--- src/rtl/mult_eval_pkg.sv ---
// Shared definitions for the multiplier evaluation engine: FSM states,
// LFSR polynomial/seed and the statistics counter width.
package mult_eval_pkg;

    typedef enum logic [2:0] {
        ST_IDLE    = 3'd0,
        ST_DRIVE   = 3'd1,
        ST_SETTLE  = 3'd2,
        ST_COMPARE = 3'd3,
        ST_DONE    = 3'd4
    } state_t;

    // Right-shifting Galois taps for x^16+x^14+x^13+x^11+1
    localparam logic [15:0] LFSR_POLY    = 16'hB400;
    localparam logic [15:0] DEFAULT_SEED = 16'hACE1;
    localparam int          CNT_W        = 16;

endpackage

--- src/rtl/mult_eval_lfsr.sv ---
// 16-bit Galois LFSR that steps once per advance pulse; a zero seed would
// lock up, so it is replaced by the default seed.
module mult_eval_lfsr
    import mult_eval_pkg::*;
#(
    parameter logic [15:0] SEED  = DEFAULT_SEED,
    parameter int          OUT_W = 4
)(
    input  logic             clk,
    input  logic             rst,
    input  logic             advance,
    output logic [OUT_W-1:0] slice
);

    localparam logic [15:0] START = (SEED == 16'h0000) ? DEFAULT_SEED : SEED;

    logic [15:0] value_r;
    logic [15:0] value_next_s;

    // next LFSR value: shift right, fold the polynomial in when a one drops out
    always_comb begin
        value_next_s = {1'b0, value_r[15:1]};
        if (value_r[0]) begin
            value_next_s = value_next_s ^ LFSR_POLY;
        end else begin
            value_next_s = value_next_s;
        end
    end

    // LFSR state register
    always_ff @(posedge clk or posedge rst) begin
        if (rst) begin
            value_r <= START;
        end else if (advance) begin
            value_r <= value_next_s;
        end else begin
            value_r <= value_r;
        end
    end

    assign slice = value_r[OUT_W-1:0];

endmodule

--- src/rtl/mult_eval_engine.sv ---
// Drives pseudo-random operand pairs into a candidate multiplier, samples the
// product after a settle window, streams each beat and accumulates error stats.
module mult_eval_engine
    import mult_eval_pkg::*;
#(
    parameter int          WIDTH         = 2,
    parameter int          NUM_VECTORS   = 20,
    parameter int          SETTLE_CYCLES = 1,
    parameter logic [15:0] LFSR_SEED     = 16'hACE1
)(
    input  logic                      clk,
    input  logic                      rst,
    input  logic                      start,
    output logic [WIDTH-1:0]          mul_a,
    output logic [WIDTH-1:0]          mul_b,
    input  logic [2*WIDTH-1:0]        mul_p,
    output logic                      res_valid,
    input  logic                      res_ready,
    output logic [WIDTH-1:0]          res_a,
    output logic [WIDTH-1:0]          res_b,
    output logic [2*WIDTH-1:0]        res_p,
    output logic                      busy,
    output logic                      done,
    output logic [CNT_W-1:0]          err_count,
    output logic [2*WIDTH+CNT_W-1:0]  err_sum
);

    localparam int PW   = 2 * WIDTH;
    localparam int SUMW = PW + CNT_W;
    localparam int VW   = $clog2(NUM_VECTORS + 1);
    localparam int SCW  = $clog2(SETTLE_CYCLES + 1);
    localparam logic [VW-1:0]  LAST_VEC    = VW'(NUM_VECTORS - 1);
    localparam logic [SCW-1:0] SETTLE_LOAD = SCW'(SETTLE_CYCLES - 1);

    state_t            state_r, state_next_s;
    logic [PW-1:0]     ops_s;
    logic [WIDTH-1:0]  mul_a_r, mul_b_r, res_a_r, res_b_r;
    logic [PW-1:0]     res_p_r;
    logic              res_valid_r, busy_r, done_r;
    logic [CNT_W-1:0]  err_count_r, count_next_s;
    logic [SUMW-1:0]   err_sum_r, sum_next_s;
    logic [VW-1:0]     vec_cnt_r;
    logic [SCW-1:0]    settle_cnt_r;
    logic [PW-1:0]     exact_s, abs_err_s;
    logic              clear_s, accept_s;

    function automatic logic [SUMW-1:0] sat_add(input logic [SUMW-1:0] acc,
                                                input logic [PW-1:0]   inc);
        logic [SUMW:0] wide;
        wide = {1'b0, acc} + {{(SUMW + 1 - PW){1'b0}}, inc};
        if (wide[SUMW]) begin
            sat_add = {SUMW{1'b1}};
        end else begin
            sat_add = wide[SUMW-1:0];
        end
    endfunction

    mult_eval_lfsr #(
        .SEED  (LFSR_SEED),
        .OUT_W (PW)
    ) u_lfsr (
        .clk     (clk),
        .rst     (rst),
        .advance (accept_s),
        .slice   (ops_s)
    );

    // next-state logic and the clear/accept strobes
    always_comb begin
        state_next_s = state_r;
        clear_s      = 1'b0;
        accept_s     = 1'b0;
        case (state_r)
            ST_IDLE, ST_DONE: begin
                if (start) begin
                    state_next_s = ST_DRIVE;
                    clear_s      = 1'b1;
                end else begin
                    state_next_s = state_r;
                end
            end
            ST_DRIVE: state_next_s = ST_SETTLE;
            ST_SETTLE: begin
                if (settle_cnt_r == {SCW{1'b0}}) begin
                    state_next_s = ST_COMPARE;
                end else begin
                    state_next_s = ST_SETTLE;
                end
            end
            ST_COMPARE: begin
                if (res_ready) begin
                    accept_s     = 1'b1;
                    state_next_s = (vec_cnt_r == LAST_VEC) ? ST_DONE : ST_DRIVE;
                end else begin
                    state_next_s = ST_COMPARE;
                end
            end
            default: state_next_s = ST_IDLE;
        endcase
    end

    // exact product, absolute error and saturating counter updates for the held beat
    always_comb begin
        exact_s = {{WIDTH{1'b0}}, res_a_r} * {{WIDTH{1'b0}}, res_b_r};
        if (exact_s >= res_p_r) begin
            abs_err_s = exact_s - res_p_r;
        end else begin
            abs_err_s = res_p_r - exact_s;
        end
        if ((exact_s != res_p_r) && (err_count_r != {CNT_W{1'b1}})) begin
            count_next_s = err_count_r + CNT_W'(1);
        end else begin
            count_next_s = err_count_r;
        end
        sum_next_s = sat_add(err_sum_r, abs_err_s);
    end

    // state register and status flags derived from the upcoming state
    always_ff @(posedge clk or posedge rst) begin
        if (rst) begin
            state_r     <= ST_IDLE;
            res_valid_r <= 1'b0;
            busy_r      <= 1'b0;
            done_r      <= 1'b0;
        end else begin
            state_r     <= state_next_s;
            res_valid_r <= (state_next_s == ST_COMPARE);
            busy_r      <= (state_next_s == ST_DRIVE) || (state_next_s == ST_SETTLE) ||
                           (state_next_s == ST_COMPARE);
            done_r      <= (state_next_s == ST_DONE);
        end
    end

    // operand drive, settle countdown and result capture
    always_ff @(posedge clk or posedge rst) begin
        if (rst) begin
            mul_a_r      <= {WIDTH{1'b0}};
            mul_b_r      <= {WIDTH{1'b0}};
            settle_cnt_r <= {SCW{1'b0}};
            res_a_r      <= {WIDTH{1'b0}};
            res_b_r      <= {WIDTH{1'b0}};
            res_p_r      <= {PW{1'b0}};
        end else if (state_r == ST_DRIVE) begin
            mul_a_r      <= ops_s[WIDTH-1:0];
            mul_b_r      <= ops_s[PW-1:WIDTH];
            settle_cnt_r <= SETTLE_LOAD;
        end else if ((state_r == ST_SETTLE) && (settle_cnt_r == {SCW{1'b0}})) begin
            res_a_r <= mul_a_r;
            res_b_r <= mul_b_r;
            res_p_r <= mul_p;
        end else if (state_r == ST_SETTLE) begin
            settle_cnt_r <= settle_cnt_r - SCW'(1);
        end else begin
            settle_cnt_r <= settle_cnt_r;
        end
    end

    // run statistics: cleared on start, updated once per accepted beat
    always_ff @(posedge clk or posedge rst) begin
        if (rst) begin
            err_count_r <= {CNT_W{1'b0}};
            err_sum_r   <= {SUMW{1'b0}};
            vec_cnt_r   <= {VW{1'b0}};
        end else if (clear_s) begin
            err_count_r <= {CNT_W{1'b0}};
            err_sum_r   <= {SUMW{1'b0}};
            vec_cnt_r   <= {VW{1'b0}};
        end else if (accept_s) begin
            err_count_r <= count_next_s;
            err_sum_r   <= sum_next_s;
            vec_cnt_r   <= vec_cnt_r + VW'(1);
        end else begin
            err_count_r <= err_count_r;
        end
    end

    assign mul_a     = mul_a_r;
    assign mul_b     = mul_b_r;
    assign res_valid = res_valid_r;
    assign res_a     = res_a_r;
    assign res_b     = res_b_r;
    assign res_p     = res_p_r;
    assign busy      = busy_r;
    assign done      = done_r;
    assign err_count = err_count_r;
    assign err_sum   = err_sum_r;

endmodule
--- config.mk ---
export PLATFORM = asap7
export DESIGN_NAME = mult_eval_engine
export DESIGN_NICKNAME = d
export VERILOG_FILES = /design/src/rtl/mult_eval_pkg.sv /design/src/rtl/mult_eval_lfsr.sv /design/src/rtl/mult_eval_engine.sv
export SDC_FILE = /design/constraint.sdc
export NUM_CORES = 1
export LEC_CHECK = 0
export BUFFER_PORTS_ARGS = -buffer_cell BUFx2_ASAP7_75t_R
export CAP_MARGIN = 15
export CORE_UTILIZATION = 59
export CORNER = TC
export DETAILED_ROUTE_END_ITERATION = 6
export PLACE_DENSITY = 0.86
export SYNTH_ARGS = -nofsm -noshare
export SYNTH_HDL_FRONTEND = slang
export SYNTH_SLANG_ARGS = --single-unit
--- constraint.sdc ---
# times in ps, capacitances in fF
create_clock -name clk -period 684 [get_ports clk]
set_input_delay 34.2 -clock clk [delete_from_list [all_inputs] [get_ports clk]]
set_output_delay 34.2 -clock clk [all_outputs]
set_load 0.5 [all_outputs]
--- asap7_excerpts/config.mk ---
# From asap7/config.mk (excerpt)
# The design's config.mk overrides what is set with ?=.
export DONT_USE_CELLS          = *x1p*_ASAP7* *xp*_ASAP7*
export DONT_USE_CELLS          += SDF* ICG*
export IO_PLACER_H             ?= M4
export IO_PLACER_V             ?= M5
export MIN_ROUTING_LAYER       ?= M2
export MIN_CLK_ROUTING_LAYER   ?= M4
export MAX_ROUTING_LAYER       ?= M7
--- asap7_excerpts/tech.lef ---
# From asap7/lef/asap7_tech_1x_201209.lef (excerpt)
LAYER M2
  TYPE ROUTING ;
  DIRECTION HORIZONTAL ;
  WIDTH 0.018 ;
  PITCH 0.045 0.036 ;
END M2
LAYER M3
  TYPE ROUTING ;
  DIRECTION VERTICAL ;
  PITCH 0.036 ;
  WIDTH 0.018 ;
END M3
LAYER M4
  TYPE ROUTING ;
  DIRECTION HORIZONTAL ;
  PITCH 0.048 ;
  WIDTH 0.024 ;
END M4
LAYER M5
  TYPE ROUTING ;
  DIRECTION VERTICAL ;
  PITCH 0.048 ;
  WIDTH 0.024 ;
END M5
LAYER M6
  TYPE ROUTING ;
  DIRECTION HORIZONTAL ;
  PITCH 0.064 ;
  WIDTH 0.032 ;
END M6
LAYER M7
  TYPE ROUTING ;
  DIRECTION VERTICAL ;
  PITCH 0.064 ;
  WIDTH 0.032 ;
  TYPE ROUTING ;
  DIRECTION VERTICAL ;
END M7
# From asap7/lef/asap7sc7p5t_28_R_1x_220121a.lef (excerpt)
SITE asap7sc7p5t
  CLASS CORE ;
  SIZE 0.054 BY 0.270 ;
END asap7sc7p5t
--- asap7_excerpts/setRC.tcl ---
# From asap7/setRC.tcl (excerpt)
# Resistance in kohm and capacitance in fF, per um of wire. Final timing uses extracted values instead.
set_layer_rc -layer M2 -resistance 4.62311E-02 -capacitance 1.84542E-01
set_layer_rc -layer M3 -resistance 3.63251E-02 -capacitance 1.53955E-01
set_layer_rc -layer M4 -resistance 2.03083E-02 -capacitance 1.89434E-01
set_layer_rc -layer M5 -resistance 1.93005E-02 -capacitance 1.71593E-01
set_layer_rc -layer M6 -resistance 1.18619E-02 -capacitance 1.76146E-01
set_layer_rc -layer M7 -resistance 1.25311E-02 -capacitance 1.47030E-01
set_wire_rc -signal -resistance 3.23151E-02 -capacitance 1.73323E-01
set_wire_rc -clock -resistance 5.13971E-02 -capacitance 1.44549E-01
--- asap7_excerpts/cells.lib ---
/* Excerpt of the cell library that the flow read, with its values unchanged. Cells: for some kinds
   of gate, the type with the most total area after synthesis of the first run. It also covers part
   of the worst setup path after synthesis of the first run. Some of that path's arcs have their
   delay table, in full. Of an arc's conditions, only those that set its delay on the path are kept.
   Units and nominal conditions, the same in each file, are given once. Other cells, attributes and
   tables are omitted. */
/* asap7/lib/NLDM/asap7sc7p5t_INVBUF_RVT_TT_nldm_220122.lib.gz */
library (asap7sc7p5t_INVBUF_RVT_TT_nldm_211120) {
  delay_model : table_lookup;
  capacitive_load_unit (1,ff);
  leakage_power_unit : "1pW";
  time_unit : "1ps";
  voltage_unit : "1V";
  input_threshold_pct_fall : 50;
  input_threshold_pct_rise : 50;
  nom_temperature : 25;
  nom_voltage : 0.7;
  output_threshold_pct_fall : 50;
  output_threshold_pct_rise : 50;
  slew_lower_threshold_pct_fall : 10;
  slew_lower_threshold_pct_rise : 10;
  slew_upper_threshold_pct_fall : 90;
  slew_upper_threshold_pct_rise : 90;
  operating_conditions (PVT_0P7V_25C) {
    process : 1;
    temperature : 25;
    voltage : 0.7;
  }
  cell (INVx1_ASAP7_75t_R) {
    area : 0.04374;
    leakage_power () {
      value : 51.1588;
    }
    pin (Y) {
      direction : output;
      function : "!A";
      max_capacitance : 46.08;
    }
    pin (A) {
      direction : input;
      capacitance : 0.619928;
    }
  }
}
/* asap7/lib/NLDM/asap7sc7p5t_SEQ_RVT_TT_nldm_220123.lib */
library (asap7sc7p5t_SEQ_RVT_TT_nldm_220123) {
  lu_table_template (delay_template_7x7) {
    variable_1 : input_net_transition;
    variable_2 : total_output_net_capacitance;
  }
  cell (DFFASRHQNx1_ASAP7_75t_R) {
    area : 0.37908;
    leakage_power () {
      value : 288.555;
    }
    pin (QN) {
      direction : output;
      function : "IQN";
      max_capacitance : 46.08;
      timing () {
        related_pin : "CLK";
        timing_sense : non_unate;
        timing_type : rising_edge;
        cell_fall (delay_template_7x7) {
          index_1 ("5, 10, 20, 40, 80, 160, 320");
          index_2 ("0.72, 1.44, 2.88, 5.76, 11.52, 23.04, 46.08");
          values ( \
            "52.3163, 58.133, 67.2161, 80.6453, 102.26, 141.037, 216.121", \
            "54.0278, 59.8579, 68.9454, 82.3745, 103.994, 142.767, 217.848", \
            "57.3852, 63.2169, 72.3062, 85.7377, 107.359, 146.133, 221.215", \
            "63.0432, 68.8819, 77.9739, 91.4094, 113.046, 151.79, 226.828", \
            "71.2421, 77.1001, 86.1947, 99.6339, 121.274, 160.028, 235.072", \
            "82.509, 88.3227, 97.4044, 110.844, 132.466, 171.227, 246.26", \
            "97.6352, 103.419, 112.47, 125.896, 147.549, 186.348, 261.403" \
          );
        }
      }
    }
    pin (CLK) {
      direction : input;
      capacitance : 0.462899;
    }
    pin (D) {
      direction : input;
      capacitance : 0.561679;
    }
    pin (RESETN) {
      direction : input;
      capacitance : 0.73979;
    }
    pin (SETN) {
      direction : input;
      capacitance : 1.07945;
    }
    ff (IQN,IQNN) {
      clear : "!SETN";
      clocked_on : "CLK";
      next_state : "!D";
      preset : "!RESETN";
    }
  }
}
/* asap7/lib/NLDM/asap7sc7p5t_SIMPLE_RVT_TT_nldm_211120.lib.gz */
library (asap7sc7p5t_SIMPLE_RVT_TT_nldm_211120) {
  lu_table_template (delay_template_7x7_x1) {
    variable_1 : input_net_transition;
    variable_2 : total_output_net_capacitance;
  }
  cell (MAJx2_ASAP7_75t_R) {
    area : 0.13122;
    pin (Y) {
      direction : output;
      function : "(A * B) + (A * C) + (B * C)";
      max_capacitance : 92.16;
      timing () {
        related_pin : "C";
        timing_sense : positive_unate;
        timing_type : combinational;
        when : "(!A * B)";
        cell_fall (delay_template_7x7_x1) {
          index_1 ("5, 10, 20, 40, 80, 160, 320");
          index_2 ("1.44, 2.88, 5.76, 11.52, 23.04, 46.08, 92.16");
          values ( \
            "27.1026, 30.654, 36.5086, 46.7065, 65.8418, 103.434, 178.365", \
            "28.7274, 32.2831, 38.1369, 48.3379, 67.4714, 105.066, 179.999", \
            "31.6061, 35.1627, 41.0159, 51.2183, 70.3566, 107.958, 182.889", \
            "36.8218, 40.3671, 46.2383, 56.4334, 75.5673, 113.171, 188.101", \
            "44.6411, 48.3506, 54.463, 64.8294, 84.0649, 121.66, 196.604", \
            "55.4399, 59.5234, 65.8787, 76.5576, 95.9765, 133.694, 208.677", \
            "70.453, 75.0153, 81.9651, 93.1067, 112.764, 150.518, 225.639" \
          );
        }
      }
    }
    pin (A) {
      direction : input;
      capacitance : 0.597618;
    }
    pin (B) {
      direction : input;
      capacitance : 1.12771;
    }
    pin (C) {
      direction : input;
      capacitance : 0.95901;
    }
  }
  cell (NAND2x1_ASAP7_75t_R) {
    area : 0.08748;
    leakage_power () {
      value : 91.2355;
    }
    pin (Y) {
      direction : output;
      function : "(!A) + (!B)";
      max_capacitance : 46.08;
    }
    pin (A) {
      direction : input;
      capacitance : 0.990183;
    }
    pin (B) {
      direction : input;
      capacitance : 0.990331;
    }
  }
  cell (OR3x1_ASAP7_75t_R) {
    area : 0.08748;
    leakage_power () {
      value : 98.7865;
    }
    pin (Y) {
      direction : output;
      function : "(A) + (B) + (C)";
      max_capacitance : 46.08;
    }
    pin (A) {
      direction : input;
      capacitance : 0.591509;
    }
    pin (B) {
      direction : input;
      capacitance : 0.553062;
    }
    pin (C) {
      direction : input;
      capacitance : 0.553348;
    }
  }
}
# Word level (Yosys, flattened, before mapping)
# Cells that the tools add are included.
# Widths: inputs -> output; s select.
word_totals:
  ff_bits: 76
  latch_bits: 0
  ram_bits: 0
  romBits: 0
  in_bits: 8
  output_inout_bits: 51
  elab_cells: 71
  n_memories: 0
classes:
  addsub: 6
  n_mul: 1
  div_mod_pow: 0
  magnitude_cmp: 1
  eq_ne: 12
  shifts: 0
  n_mux: 22
  bitwise_logic: 3
  reduce_logical: 12
op_table:
  columns: ["cell", "n"]
  rows:
  - ["$mux 16", 4]
  - ["$mux 20", 3]
  - ["$add 20x4->21", 1]
  - ["$add 16x1->16 const B", 1]
  - ["$ne 16x16->1 const B", 1]
  - ["$eq 3x2->1 const B", 4]
  - ["$pmux 3 s4", 1]
  - ["$mux 5", 2]
  - ["$mux 3", 3]
  - ["$mux 1", 8]
  - ["$sub 4x4->4", 2]
  - ["$eq 3x1->1 const B", 2]
  - ["$eq 3x3->1 const B", 2]
  - ["$reduce_and 2->1", 3]
  - ["$reduce_bool 2->1", 3]
  - ["$add 5x1->5 const B", 1]
  - ["$eq 5x5->1 const B", 1]
  - ["$ge 4x4->1", 1]
  - ["$mul 2x2->4", 1]
  - ["$mux 4", 1]
  - ["$ne 4x4->1", 1]
  - ["$not 3->4", 1]
  - ["$logic_not 3->1", 1]
  - ["$logic_and 1x1->1", 2]
  - ["other kinds (5)", 7]

# Longest topological paths before layout
# Gate-level depths: netlist of the first run.
depth:
  word_depth: 7
  mapped_depth: 16
  ltp_nobuf: 14

# By module
# A second synthesis of the first run with hierarchy kept.
hier_totals:
  hier_cells: 503
  area_unflattened_um2: 69.022
modules_own_cells:
  columns: ["module", "n_inst", "cells_each", "area_each_um2", "seq_area_each_um2"]
  rows:
  - ["mult_eval_engine", 1, 427, 57.941, 22.366]
  - ["mult_eval_lfsr", 1, 76, 11.081, 6.065]

# Worst setup path before layout of the first run
# OpenSTA, ideal clock, no wires.
synth_path:
  kind: "reg-to-reg"
  from: "register res_a_r[1] (netlist: res_a[1])"
  to: "register err_sum_r[19] (netlist: err_sum[19])"
  setup_time_ps: 28.0
  t_arrival_ps: 527.5
  required_time_ps: 656.0
  path_slack_ps: 128.6
  stages_incl_launch_ff: 16
  n_path_buf: 2
  synth_period_minus_slack_ps: 555.4
  path_cell_list: "DFFASRHQNx1 -> BUFx12f -> NOR2x2 -> XNOR2x2 -> FAx1 -> OR3x1 -> AOI211x1 -> OR2x2 -> OA211x2 -> AO32x1 -> XNOR2x1 -> MAJx2 -> BUFx6f -> OR3x2 -> OR4x1 -> OAI21x1"
synth_via:
  elab_chain_len: 7
  elab_cells_between_ends: 9
  classes_between: "3 x add/sub; 1 x mul; 1 x order compare; 4 x mux"
synth_rtl:
  columns: ["item", "line_no", "text"]
  rows:
  - ["from (decl)", "mult_eval_engine.sv:37", "logic [WIDTH-1:0] mul_a_r, mul_b_r, res_a_r, res_b_r;"]
  - ["from (signal assigned)", "mult_eval_engine.sv:140", "res_a_r <= {WIDTH{1'b0}};"]
  - ["from (signal assigned)", "mult_eval_engine.sv:148", "res_a_r <= mul_a_r;"]
  - ["$mul 2x2->4 (*)", "mult_eval_engine.sv:104", "exact_s = {{WIDTH{1'b0}}, res_a_r} * {{WIDTH{1'b0}}, res_b_r};"]
  - ["$sub 4x4->4 (tied with other cells)", "mult_eval_engine.sv:108", "abs_err_s = res_p_r - exact_s;"]
  - ["$mux 4 (*)", "mult_eval_engine.sv:105", "if (exact_s >= res_p_r) begin"]
  - ["$add 20x4->21 (*)", "mult_eval_engine.sv:50", "wide = {1'b0, acc} + {{(SUMW + 1 - PW){1'b0}}, inc};"]
  - ["$mux 20 (*)", "mult_eval_engine.sv:51", "if (wide[SUMW]) begin"]
  - ["$mux 20 (*)", "mult_eval_engine.sv:168", "end else if (accept_s) begin"]
  - ["$mux 20 (*)", "mult_eval_engine.sv:164", "end else if (clear_s) begin"]
  - ["to (signal assigned)", "mult_eval_engine.sv:162", "err_sum_r <= {SUMW{1'b0}};"]
  - ["to (signal assigned)", "mult_eval_engine.sv:166", "err_sum_r <= {SUMW{1'b0}};"]
  - ["to (signal assigned)", "mult_eval_engine.sv:170", "err_sum_r <= sum_next_s;"]
  - ["to (decl)", "mult_eval_engine.sv:41", "logic [SUMW-1:0] err_sum_r, sum_next_s;"]
# Every way passes the cells marked *; elsewhere a longest branch is shown, timed or not. The select of a mux whose other input is x is not followed.
# A chain may end at the register's enable or synchronous reset.

# Worst setup path in the final report of the first run
layout_path:
  from: "register res_a_r[1] (netlist: res_a[1])"
  to: "register err_sum_r[14] (netlist: err_sum[14])"
# Same word-level chain as after synthesis.

# Cells and area after synthesis of the first run, for the excerpt's cell types
synth_cell_usage:
  columns: ["cell", "n", "total_area_um2"]
  rows:
  - ["DFFASRHQNx1", 75, 28.431]
  - ["NAND2x1", 35, 3.062]
  - ["INVx1", 65, 2.843]
  - ["OR3x1", 30, 2.624]
  - ["MAJx2", 4, 0.525]
  - ["types not in the excerpt (40)", 255, 27.585]
  - ["total", 464, 65.071]

# Slew, load and delay along the worst setup path after synthesis of the first run
# OpenSTA, ideal clock, no wires.
synth_path_start:
  kind: "reg-to-reg"
  launch_clock_arrival_ps: 0.0
synth_path_arcs:
  columns: ["cell", "arc", "edges", "input_slew_ps", "fanout", "load_cap_fF", "cell_delay_ps"]
  rows:
  - ["DFFASRHQNx1", "CLK -> QN", "rise -> fall", 0.0, 1, 2.34, 62.1]
  - ["BUFx12f", "A -> Y", "fall -> fall", 34.3, 10, 9.10, 27.3]
  - ["NOR2x2", "B -> Y", "fall -> rise", 11.5, 5, 3.55, 14.7]
  - ["XNOR2x2", "A -> Y", "rise -> fall", 20.5, 2, 3.99, 44.6]
  - ["FAx1", "B -> CON", "fall -> rise", 20.5, 4, 2.89, 42.7]
  - ["OR3x1", "C -> Y", "rise -> rise", 72.0, 1, 0.89, 29.2]
  - ["AOI211x1", "A2 -> Y", "rise -> fall", 12.6, 2, 1.60, 22.4]
  - ["OR2x2", "A -> Y", "fall -> fall", 33.3, 3, 1.96, 31.6]
  - ["OA211x2", "B -> Y", "fall -> fall", 13.4, 1, 0.44, 35.1]
  - ["AO32x1", "B1 -> Y", "fall -> fall", 12.2, 1, 1.52, 34.0]
  - ["XNOR2x1", "B -> Y", "fall -> fall", 17.1, 3, 3.06, 29.1]
  - ["MAJx2", "C -> Y", "fall -> fall", 25.9, 7, 4.93, 40.9]
  - ["BUFx6f", "A -> Y", "fall -> fall", 24.1, 10, 5.98, 24.9]
  - ["OR3x2", "B -> Y", "fall -> fall", 11.8, 3, 2.11, 37.8]
  - ["OR4x1", "D -> Y", "fall -> fall", 16.8, 1, 1.25, 42.0]
  - ["OAI21x1", "B -> Y", "fall -> rise", 18.3, 1, 0.56, 9.2]
synth_capture:
  t_arrival_ps: 527.5
  required_time_ps: 656.0
  path_slack_ps: 128.6

==> metrics.md, run 1 <==
| Metric | Value |
|---|---|
| GRT busiest layer | `M2` |
| DRT Pass-1 Iters | `4` |
| Hold depth | `4` |
| Min cycle time layout | `just over 600 ps` |
| Primary FF master, synth | `DFFASRHQNx1` |
| Placed insts | `649` |
| Unrepaired setup endpoints after global routing | `false` |
| Fin. Hold Viols | `0` |
| PortBufs | `just under 60` |
| Post-synth top cells | `75 x DFFASRHQNx1, 65 x INVx1, 35 x NAND2x1` |
| Sequential area share after synthesis | `between 40 and 50%` |
| Crit-path max FO | `16` |
| Clock transition at path regs | `roughly 40 ps` |
| Hold Path Class | `in2reg` |
| Worst r2r path cells | `13` |
| Detail Route Antenna Nets | `0` |
| Post-route insts no fill | `670` |
| Post-cts resize count | `0` |
| Crit-path slowest cell | `DFFASRHQNx1` |
| Ratio of cells with drive above 1 in the final layout | `~34%` |
| #FFs+latches synth | `75` |
| Worst path max stage delay | `about 110 ps` |
| Max Cap Viol | `0` |
| Remaining DRCs | `0` |
| Starting Density | `60.9%` |
| Max Clk Rate | `between 1.5 and 2 GHz` |
| Critical Path AT | `around 670 ps` |
| Pre-CTS WS | `between 80 and 90 ps` |
| Post-layout nets | `601` |
| Outcome | `completed` |
| NetSw | `approximately 0.00037 W` |
| Area Overhead vs Synth | `14.3%` |
| H-tree Lvls | `3` |
| Worst Skew | `6.57 ps` |
| Fin util | `69.6%` |
| Top post-synthesis cells by area | `DFFASRHQNx1 44%, NAND2x1 4.7%, INVx1 4.4%` |
| CORE AREA | `around 110 um2` |
| Die area | `156 um2` |
| First-pass GRT wire length | `1960 um` |
| N_diodes | `0` |
| Pwr/cell area | `approximately 11,000 nW/um2` |
| DR iter-0 viols | `between 150 and 200` |
| M2 usage | `21.1%` |
| Final period util | `about nine tenths` |
| DP Wirelength | `around 860 um` |
| Via count | `4,540` |
| Slew @ Worst Pin | `between 200 and 250 ps` |
| Vias per cell | `6.78` |
| TritonCTS Buffers | `9` |
| # setup viols final | `0` |
| GRT Util Overall | `9.64%` |
| M4 usage | `~3.0%` |
| Overall Power | `~0.00084 W` |
| Count leader, synth | `DFFASRHQNx1` |
| Row cnt | `38` |
| Cell count after synthesis | `between 400 and 500` |
| Clk sink count | `75` |
| Comb pwr share | `61.1%` |
| Gr ovfl total | `0` |
| Worst-case clock buffer depth | `2` |
| Final Max Slew Viols | `0` |
| Synth top area share | `43.7%` |
| Post-Synthesis Cell Area | `65.1 um2` |
| Maximum VDD drop | `around 5700 uV` |
| Final setup TNS | `0 ps` |
| Final Routed Wirelength | `1160 um` |
| I/O Pins | `a little under 60` |
| Ys async rst share | `100%` |
| Crit start category | `flip-flop` |
| Critical Path End Type | `flip-flop` |
| Power share of the clock group | `around 8.5%` |
| Worst Slack Setup Final | `about 66 ps` |
| Vias in the first global route | `4,315` |
| Sequential power share | `30.5%` |
| Die Y | `roughly 13 um` |
| Dominant cell type by area after synthesis | `DFFASRHQNx1` |
| Leak pwr | `between 50 and 60 nW` |
| CTS tree | `built` |
| Root Driver | `BUFx2` |
| Relative slew slack | `approximately a quarter` |
| Internal | `between 0.0004 and 0.0005 W` |
| Crit path required time | `732 ps` |
| Largest net degree at the start of global routing | `45` |
| Insertion delay to the later sink of the worst-skew pair | `between 60 and 70 ps` |
| Grt M3 use | `between 15 and 20%` |
| CP Cell Sequence | `NOR2x2 > XNOR2x2 > FAx1 > INVx1 > AO32x1 > OR2x2 > OA211x2 > AO32x1 > XNOR2x1 > MAJx2 > OAI21x1 > OR3x1 > OA211x2` |
| Crit Path Class | `reg2reg` |
| Yosys warns | `1` |
| Die X | `between 10 and 15 um` |
| Drt wl/cell | `about 1.7 um` |
| Count of different cell masters after synthesis | `45` |
| GPL Wtd Cong | `0.590` |
| Syn avg cell area | `0.140 um2` |
| Sw frac | `44.3%` |
==> layer usage <==
| layer | wire (um) | vias to the layer above |
|---|---|---|
| M7 | 0 | - |
| M6 | 0 | 0 |
| M2 | 399 | 2494 |
| M5 | 48 | 0 |
| M4 | 115 | 59 |
| M1 | - | 1704 |
| M3 | 596 | 283 |
==> power groups by stage <==
stage	Sequential, W	Clock, W	Combinational, W
6_report	0.000256	0.0000711	0.000512
5_1_grt	0.000261	0.0000759	0.000537
4_1_cts	0.000255	0.0000718	0.000513
3_5_place_dp	0.000260	0	0.000508
3_3_place_gp	0.000258	0	0.000503
2_1_floorplan	0.000236	0	0.000483
==> worst max-delay path: cells and delay by family (launching register included) <==
| kind | cells | cell delay, ps |
|---|---|---|
| buf+inv | 1 | 24 |
| simple gates | 3 | 92 |
| fa+ha+maj | 2 | 100 |
| xor+xnor | 2 | 80 |
| compound gates | 5 | 192 |
| flops | 1 | 107 |
==> cell families after synthesis <==
| family | synth area share, % |
|---|---|
| AOI/OAI and AO/OA | 17.1 |
| xor gates and xnor gates | 4.97 |
| adders and majority gates | 1.75 |
| buffers and inverters | 8.47 |
| DFF | 43.7 |
| other | 0.0672 |
| and+or+nand+nor | 24.0 |
==> path summary, 6_finish.rpt <==
kind,from,endpoint,slack (ps)
max in group asynchronous,rst,u_lfsr.value_r[0]$_DFFE_PP1P_,513
min in group asynchronous,rst,u_lfsr.value_r[4]$_DFFE_PP0P_,12
setup / recovery,res_a[1]$_DFFE_PP0P_,err_sum[14]$_DFFE_PP0P_,66
hold / removal,start,done$_DFF_PP0_,5
hold reg to reg,u_lfsr.value_r[5]$_DFFE_PP1P_,u_lfsr.value_r[5]$_DFFE_PP1P_,54
setup reg to reg,res_a[1]$_DFFE_PP0P_,err_sum[14]$_DFFE_PP0P_,66
==> layout make-up <==
class | count | area, um2
Clock buffer | 10 | 0.860
Clock inverter | 5 | 0.452
Fill cell | 566 | 32.5
Inverter | 70 | 3.15
Multi-Input combinational cell | 292 | 31.1
Sequential cell | 75 | 28.4
Tap cell | 76 | 2.22
Tie cell | 75 | 3.28
Timing Repair Buffer | 67 | 4.93
==> placed cells by master (no fill, tap or decap), types with 17 or more instances in the layout <==
master / netlist / final
AOI21x1: 18 / 18
AND3x1: 25 / 25
DFFASRHQNx1: 75 / 75
BUFx2: 19 / 73
OA21x2: 18 / 18
INVx1: 65 / 64
AND2x2: 28 / 28
OR3x1: 30 / 30
TIEHIx1: 1 / 75
NAND2x1: 35 / 35
OR2x2: 17 / 17
==> through the flow <==
stage                     hold WS, ps  area (um2)
after floorplan                  45.9        68.3
after global placement           56.8        72.7
after detailed placement         57.5        72.7
after CTS                        3.05        74.4
after global routing            0.549        74.4
final                            5.16        74.4
==> sequential cells by signal, indices dropped and copies added (netlist names) <==
| signal | count |
|---|---|
| res_valid | 1 |
| settle_cnt_r | 1 |
| done | 1 |
| busy | 1 |
| mul_b | 2 |
| res_p | 4 |
| mul_a | 2 |
| err_sum | 20 |
| res_a | 2 |
| vec_cnt_r | 5 |
| u_lfsr.value_r | 16 |
| res_b | 2 |
| state_r | 2 |
| err_count | 16 |
==> timing repair <==
action	CTS	global route
hold endpoints to repair	29	0
hold buffers	6	0
setup buffers	0	0
No activity file was read; power rests on OpenSTA's default activity.
==> run 2: changes to the inputs <==
--- a/config.mk
+++ b/config.mk
@@ -7,10 +7,10 @@
 export LEC_CHECK = 0
 export BUFFER_PORTS_ARGS = -buffer_cell BUFx2_ASAP7_75t_R
 export CAP_MARGIN = 15
-export CORE_UTILIZATION = 59
+export CORE_UTILIZATION = 45
 export CORNER = TC
 export DETAILED_ROUTE_END_ITERATION = 6
-export PLACE_DENSITY = 0.86
+export PLACE_DENSITY = 0.7
 export SYNTH_ARGS = -nofsm -noshare
 export SYNTH_HDL_FRONTEND = slang
 export SYNTH_SLANG_ARGS = --single-unit
==> run 2 against run 1 <==
Fmax grew 1.6%. Clock-buffer cell count grew 1. Wire length grew 4.1%. Cell count grew 1.3%. Combinational power is essentially flat. Via count grew 0.97%. Register-to-register slack gained 9.8 ps. Design area grew 0.43%. Power grew 1.0%. Clock power grew 12%.
==> metrics.md, run 2 (same netlist as run 1, synthesis figures left out) <==
| Metric | Value |
|---|---|
| Hold Path Class | `in2async` |
| CP Cell Sequence | `NOR2x2 > XNOR2x2 > FAx1 > INVx1 > AO32x1 > OR2x2 > OAI21x1 > INVx1 > FAx1 > OA22x2 > MAJx2 > OAI21x1 > OR4x1 > OA211x2` |
| First-pass GRT wire length | `~2000 um` |
| Crit start category | `flip-flop` |
| Final setup TNS | `0 ps` |
| Unrepaired setup endpoints after global routing | `false` |
| CTS tree | `built` |
| Row cnt | `44` |
| Drt wl/cell | `about 1.8 um` |
| Crit-path max FO | `16` |
| N_diodes | `0` |
| Final Max Slew Viols | `0` |
| Relative slew slack | `about a fifth` |
| I/O Pins | `just under 60` |
| TritonCTS Buffers | `9` |
| PortBufs | `58` |
| Worst hold slack | `roughly 4.4 ps` |
| Post-cts resize count | `0` |
| Fill count | `778` |
| Outcome | `completed` |
| Largest register FFs | `20` |
| Largest net degree at the start of global routing | `between 50 and 60` |
| # setup viols final | `0` |
| Crit path required time | `741 ps` |
| CP Buf/Inv Count | `2` |
| Max Cap Viol | `0` |
| DRT Pass-1 Iters | `4` |
| GPL Wtd Cong | `approximately 0.54` |
| Fin util | `a little over half` |
| R2r setup slk | `~76 ps` |
| Crit-path slowest cell | `DFFASRHQNx1` |
| Overall Power | `roughly 0.00085 W` |
| Final instance area | `74.7 um2` |
| Hold buffer count at cts | `2` |
| Max Clk Rate | `roughly 1.6 GHz` |
| Leak pwr | `about 53 nW` |
| Slew @ Worst Pin | `around 260 ps` |
| Root Driver | `BUFx4` |
| Clock transition at path regs | `approximately 24 ps` |
| Ratio of cells with drive above 1 in the final layout | `approximately a third` |
| Most frequent cells in the layout | `75 x DFFASRHQNx1, 75 x TIEHIx1, 64 x INVx1` |
| Clk sink count | `between 70 and 80` |
| Setup bufs post-CTS | `0` |
| Starting Density | `45.7%` |
| Worst reg2reg endpoint | `err_sum[18]$_DFFE_PP0P_` |
| Reg2Reg Launch Point | `res_a[1]$_DFFE_PP0P_` |
| Cell Area, Placed | `between 70 and 80 um2` |
| Remaining DRCs | `0` |
| Worst r2r path cells | `14` |
| Die area | `197 um2` |
| DP Wirelength | `about 870 um` |
| CORE AREA | `between 100 and 150 um2` |
| Final Routed Wirelength | `approximately 1200 um` |
| Worst path max stage delay | `roughly 100 ps` |
| Fin. Hold Viols | `0` |
| Area Overhead vs Synth | `14.8%` |
| Gr ovfl total | `0` |
| Via count | `between 4,000 and 5,000` |
| Die X | `about 14 um` |
| Worst-case clock buffer depth | `2` |
| Pwr/cell area | `between 10,000 and 15,000 nW/um2` |
| Detail Route Antenna Nets | `0` |
| Maximum VDD drop | `around 3500 uV` |
| Die Y | `~14 um` |
| Crit Path Class | `reg2reg` |
| Top delay family on crit path | `compound AO/OA/AOI/OAI gates` |
| DR iter-0 viols | `126` |
| GRT Util Overall | `~8%` |
| Post-layout nets | `roughly 600` |
| Critical Path End Type | `flip-flop` |
| H-tree Lvls | `3` |
| Worst Skew | `between 4 and 5 ps` |
| Vias per cell | `roughly 6.8` |
| Min cycle time layout | `608 ps` |
| Final period util | `between 80% and 90%` |
| Insertion delay to the later sink of the worst-skew pair | `64 ps` |
| Vias in the first global route | `roughly 4,300` |
| Critical Path AT | `roughly 660 ps` |
## run 2: cell count changes in the layout (fill, tap and decap cells not counted), sizes merged
cell,change
INV,-1
BUF,-2
## run 2: layout make-up
type	instances	area, um2	share of cell area, %
Multi-Input combinational cell	292	31.1	41.6
Sequential cell	75	28.4	38.0
Timing Repair Buffer	64	4.71	6.30
Tie cell	75	3.28	4.39
Inverter	70	3.15	4.21
Tap cell	88	2.57	3.43
Clock buffer	11	1.20	1.60
Clock inverter	4	0.306	0.410
## run 2: power breakdown
| group | total, W | internal (W) | switching, W |
|---|---|---|---|
| clock | 0.0000799 | 0.0000337 | 0.0000463 |
| combinational | 0.000512 | 0.000254 | 0.000257 |
| sequential | 0.000256 | 0.000191 | 0.0000658 |
| total | 0.000848 | 0.000479 | 0.000369 |
## run 2: metal layers
| metal | global-route usage, % | up-vias | wire length [um] |
|---|---|---|---|
| M1 | - | 1698 | - |
| M2 | 17.4 | 2565 | 433 |
| M3 | 16.0 | 272 | 625 |
| M4 | 2.28 | 49 | 104 |
| M5 | 2.89 | 0 | 43 |
| M6 | 0 | 0 | 0 |
| M7 | 0 | - | 0 |
## run 2: through the flow
stage | worst slack (ps) | cells
after CTS | 78.1 | 678
after floorplan | 129 | 538
after global placement | 91.2 | 661
after detailed placement | 81.9 | 661
final | 75.7 | 679
after global routing | 49.8 | 679
## run 2: how the worst max path moves through the flow
stage,slack (ps),endpoint,from,cells past startpoint
final,76,err_sum[18]$_DFFE_PP0P_,res_a[1]$_DFFE_PP0P_,14
after floorplan,129,err_sum[19]$_DFFE_PP0P_,res_a[1]$_DFFE_PP0P_,15
after global routing,50,err_sum[18]$_DFFE_PP0P_,res_a[1]$_DFFE_PP0P_,14
after CTS,78,err_sum[18]$_DFFE_PP0P_,res_a[1]$_DFFE_PP0P_,14
after global placement,91,err_sum[13]$_DFFE_PP0P_,res_a[1]$_DFFE_PP0P_,13
after detailed placement,82,err_sum[13]$_DFFE_PP0P_,res_a[1]$_DFFE_PP0P_,13
## run 2: tightest hold or removal path: stages
cell   delay [ps]
BUFx2          15
BUFx2          18
INVx2          38
==> run 3: changes to the inputs <==
--- a/config.mk
+++ b/config.mk
@@ -7,10 +7,11 @@
 export LEC_CHECK = 0
 export BUFFER_PORTS_ARGS = -buffer_cell BUFx2_ASAP7_75t_R
 export CAP_MARGIN = 15
-export CORE_UTILIZATION = 45
+export CORE_ASPECT_RATIO = 0.7
+export CORE_UTILIZATION = 55
 export CORNER = TC
 export DETAILED_ROUTE_END_ITERATION = 6
-export PLACE_DENSITY = 0.7
+export PLACE_DENSITY = 0.81
 export SYNTH_ARGS = -nofsm -noshare
 export SYNTH_HDL_FRONTEND = slang
 export SYNTH_SLANG_ARGS = --single-unit
==> run 3 against run 2 <==
Clock skew down 0.082 ps. Critical path depth decreased by 1. Sequential cell count unchanged. Clock power up 4.5%. Wire length decreased by 0.41%. Utilization is 12 points higher. First-iteration DRC count down 43%.
==> metrics.md, run 3 (same netlist as run 1, synthesis figures left out) <==
| Metric | Value |
|---|---|
| Outcome | `completed` |
| Min cycle time layout | `slightly above 600 ps` |
| Vias per cell | `around 7` |
| Hold buffer count at cts | `1` |
| Setup bufs post-CTS | `0` |
| H-tree Lvls | `3` |
| M2 wire length | `about 450 um` |
| Clk sink count | `75` |
| Crit-path max FO | `16` |
| Hold path start | `mul_p[2]` |
| First-pass GRT wire length | `between 1500 and 2000 um` |
| M4 usage | `under 10%` |
| Row cnt | `33` |
| Crit Path Class | `reg2reg` |
| Remaining DRCs | `0` |
| M4 routed WL | `135 um` |
| Overall Power | `between 0.0008 and 0.0009 W` |
| Relative slew slack | `approximately a quarter` |
| DR iter-0 viols | `about 70` |
| Ratio of cells with drive above 1 in the final layout | `between 30% and 40%` |
| I/O Pins | `59` |
| Worst Skew | `4.15 ps` |
| Via count | `between 4,000 and 5,000` |
| Maximum VDD drop | `4170 uV` |
| Vias in the first global route | `between 4,000 and 5,000` |
| GRT busiest layer | `M2` |
| Pwr/cell area | `roughly 12,000 nW/um2` |
| Final period util | `around nine tenths` |
| Worst-case clock buffer depth | `2` |
| Largest register FFs | `20` |
| M3 wire len | `approximately 570 um` |
| M2 usage | `21.2%` |
| Post-cts resize count | `0` |
| Max Cap Viol | `0` |
| Worst reg2reg endpoint | `err_sum[14]$_DFFE_PP0P_` |
| Reg2Reg Launch Point | `res_a[1]$_DFFE_PP0P_` |
| Die area | `approximately 170 um2` |
| Final Routed Wirelength | `~1200 um` |
| Starting Density | `56.4%` |
| Die Y | `11.1 um` |
| Critical Path AT | `663 ps` |
| Detail Route Antenna Nets | `0` |
| Crit path required time | `730 ps` |
| # setup viols final | `0` |
| Critical Path End Type | `flip-flop` |
| Worst r2r path cells | `13` |
| CTS tree | `built` |
| GRT Util Overall | `a little under a tenth` |
| Post-layout nets | `around 600` |
| Largest net degree at the start of global routing | `76` |
| Final setup TNS | `0 ps` |
| DP Wirelength | `approximately 870 um` |
| Hold depth | `3` |
| TritonCTS Buffers | `9` |
| Drt wl/cell | `roughly 1.8 um` |
| DRT Pass-1 Iters | `5` |
| Leak pwr | `about 53 nW` |
| Area Overhead vs Synth | `13.8%` |
| Worst hold endpoint | `res_p[2]$_DFFE_PP0P_` |
| PortBufs | `58` |
| Final Max Slew Viols | `0` |
| Gr ovfl total | `0` |
| CORE AREA | `between 100 and 150 um2` |
| Crit start category | `flip-flop` |
| Most frequent cells in the layout | `75 x DFFASRHQNx1, 75 x TIEHIx1, 64 x INVx1` |
| Root Driver | `BUFx4` |
| Max Clk Rate | `1.62 GHz` |
| Insertion delay to the later sink of the worst-skew pair | `about 64 ps` |
| Hold Path Class | `in2reg` |
| Fin. Hold Viols | `0` |
| R2r setup slk | `~67 ps` |
| N_diodes | `0` |
| GPL Wtd Cong | `around 0.55` |
| Slew @ Worst Pin | `roughly 240 ps` |
| Die X | `~15 um` |
| Grt M3 use | `between 10% and 20%` |
| Clock transition at path regs | `approximately 25 ps` |
| Unrepaired setup endpoints after global routing | `false` |
[run 3: changes by cell type in the layout (fill, tap and decap cells not counted), sizes merged]
cell / previous run / this run
INV: 74 / 75
BUF: 75 / 73
[run 3: worst max-delay path by stage]
stage                                   end  slack (ps)                 start
floorplan           err_sum[19]$_DFFE_PP0P_         129  res_a[1]$_DFFE_PP0P_
global placement    err_sum[13]$_DFFE_PP0P_          92  res_a[1]$_DFFE_PP0P_
detailed placement  err_sum[13]$_DFFE_PP0P_          75  res_a[1]$_DFFE_PP0P_
CTS                 err_sum[14]$_DFFE_PP0P_          74  res_a[1]$_DFFE_PP0P_
global route        err_sum[14]$_DFFE_PP0P_          52  res_a[1]$_DFFE_PP0P_
finish              err_sum[14]$_DFFE_PP0P_          67  res_a[1]$_DFFE_PP0P_
[run 3: final cells by class]
class / instances / area (um2)
fill: 591 / 41.4
multi-input combinational: 292 / 31.1
sequential: 75 / 28.4
timing repair buffer: 62 / 4.56
tie: 75 / 3.28
inverter: 70 / 3.15
tap: 66 / 1.92
clock buffer: 11 / 1.20
clock inverter: 5 / 0.437
[run 3: where the power goes]
group	total, W	internal (W)	switching (W)
clock	0.0000835	0.0000349	0.0000486
combinational	0.000515	0.000254	0.000261
sequential	0.000257	0.000191	0.0000662
[run 3: per-layer routing]
layer	vias up	share of wire [%]
M5	0	3.8
M3	331	48
M1	1697	-
M4	49	11
M7	-	0
M6	0	0
M2	2511	37
[run 3: critical path, cell delays in order, from the launching register on]
cell	delay, ps
DFFASRHQNx1	103
NOR2x2	32
XNOR2x2	50
FAx1	47
INVx1	23
AO32x1	40
OR2x2	29
OA211x2	36
AO32x1	35
XNOR2x1	32
MAJx2	53
OAI21x1	57
OR3x1	31
OA211x2	26
[run 3: through the flow]
stage / setup slack, ps / util (%) / instance area, um2 / hold WS (ps) / std cells
after detailed placement: 75.5 / 62.7 / 72.4 / 57.5 / 639
after floorplan: 129 / - / 68.3 / 45.9 / 538
after CTS: 74.4 / 64.1 / 74.1 / 3.50 / 656
after global placement: 91.5 / 62.7 / 72.4 / 56.6 / 639
after global routing: 51.5 / 64.1 / 74.1 / 0.819 / 656
final: 67.1 / 64.1 / 74.1 / 4.82 / 656
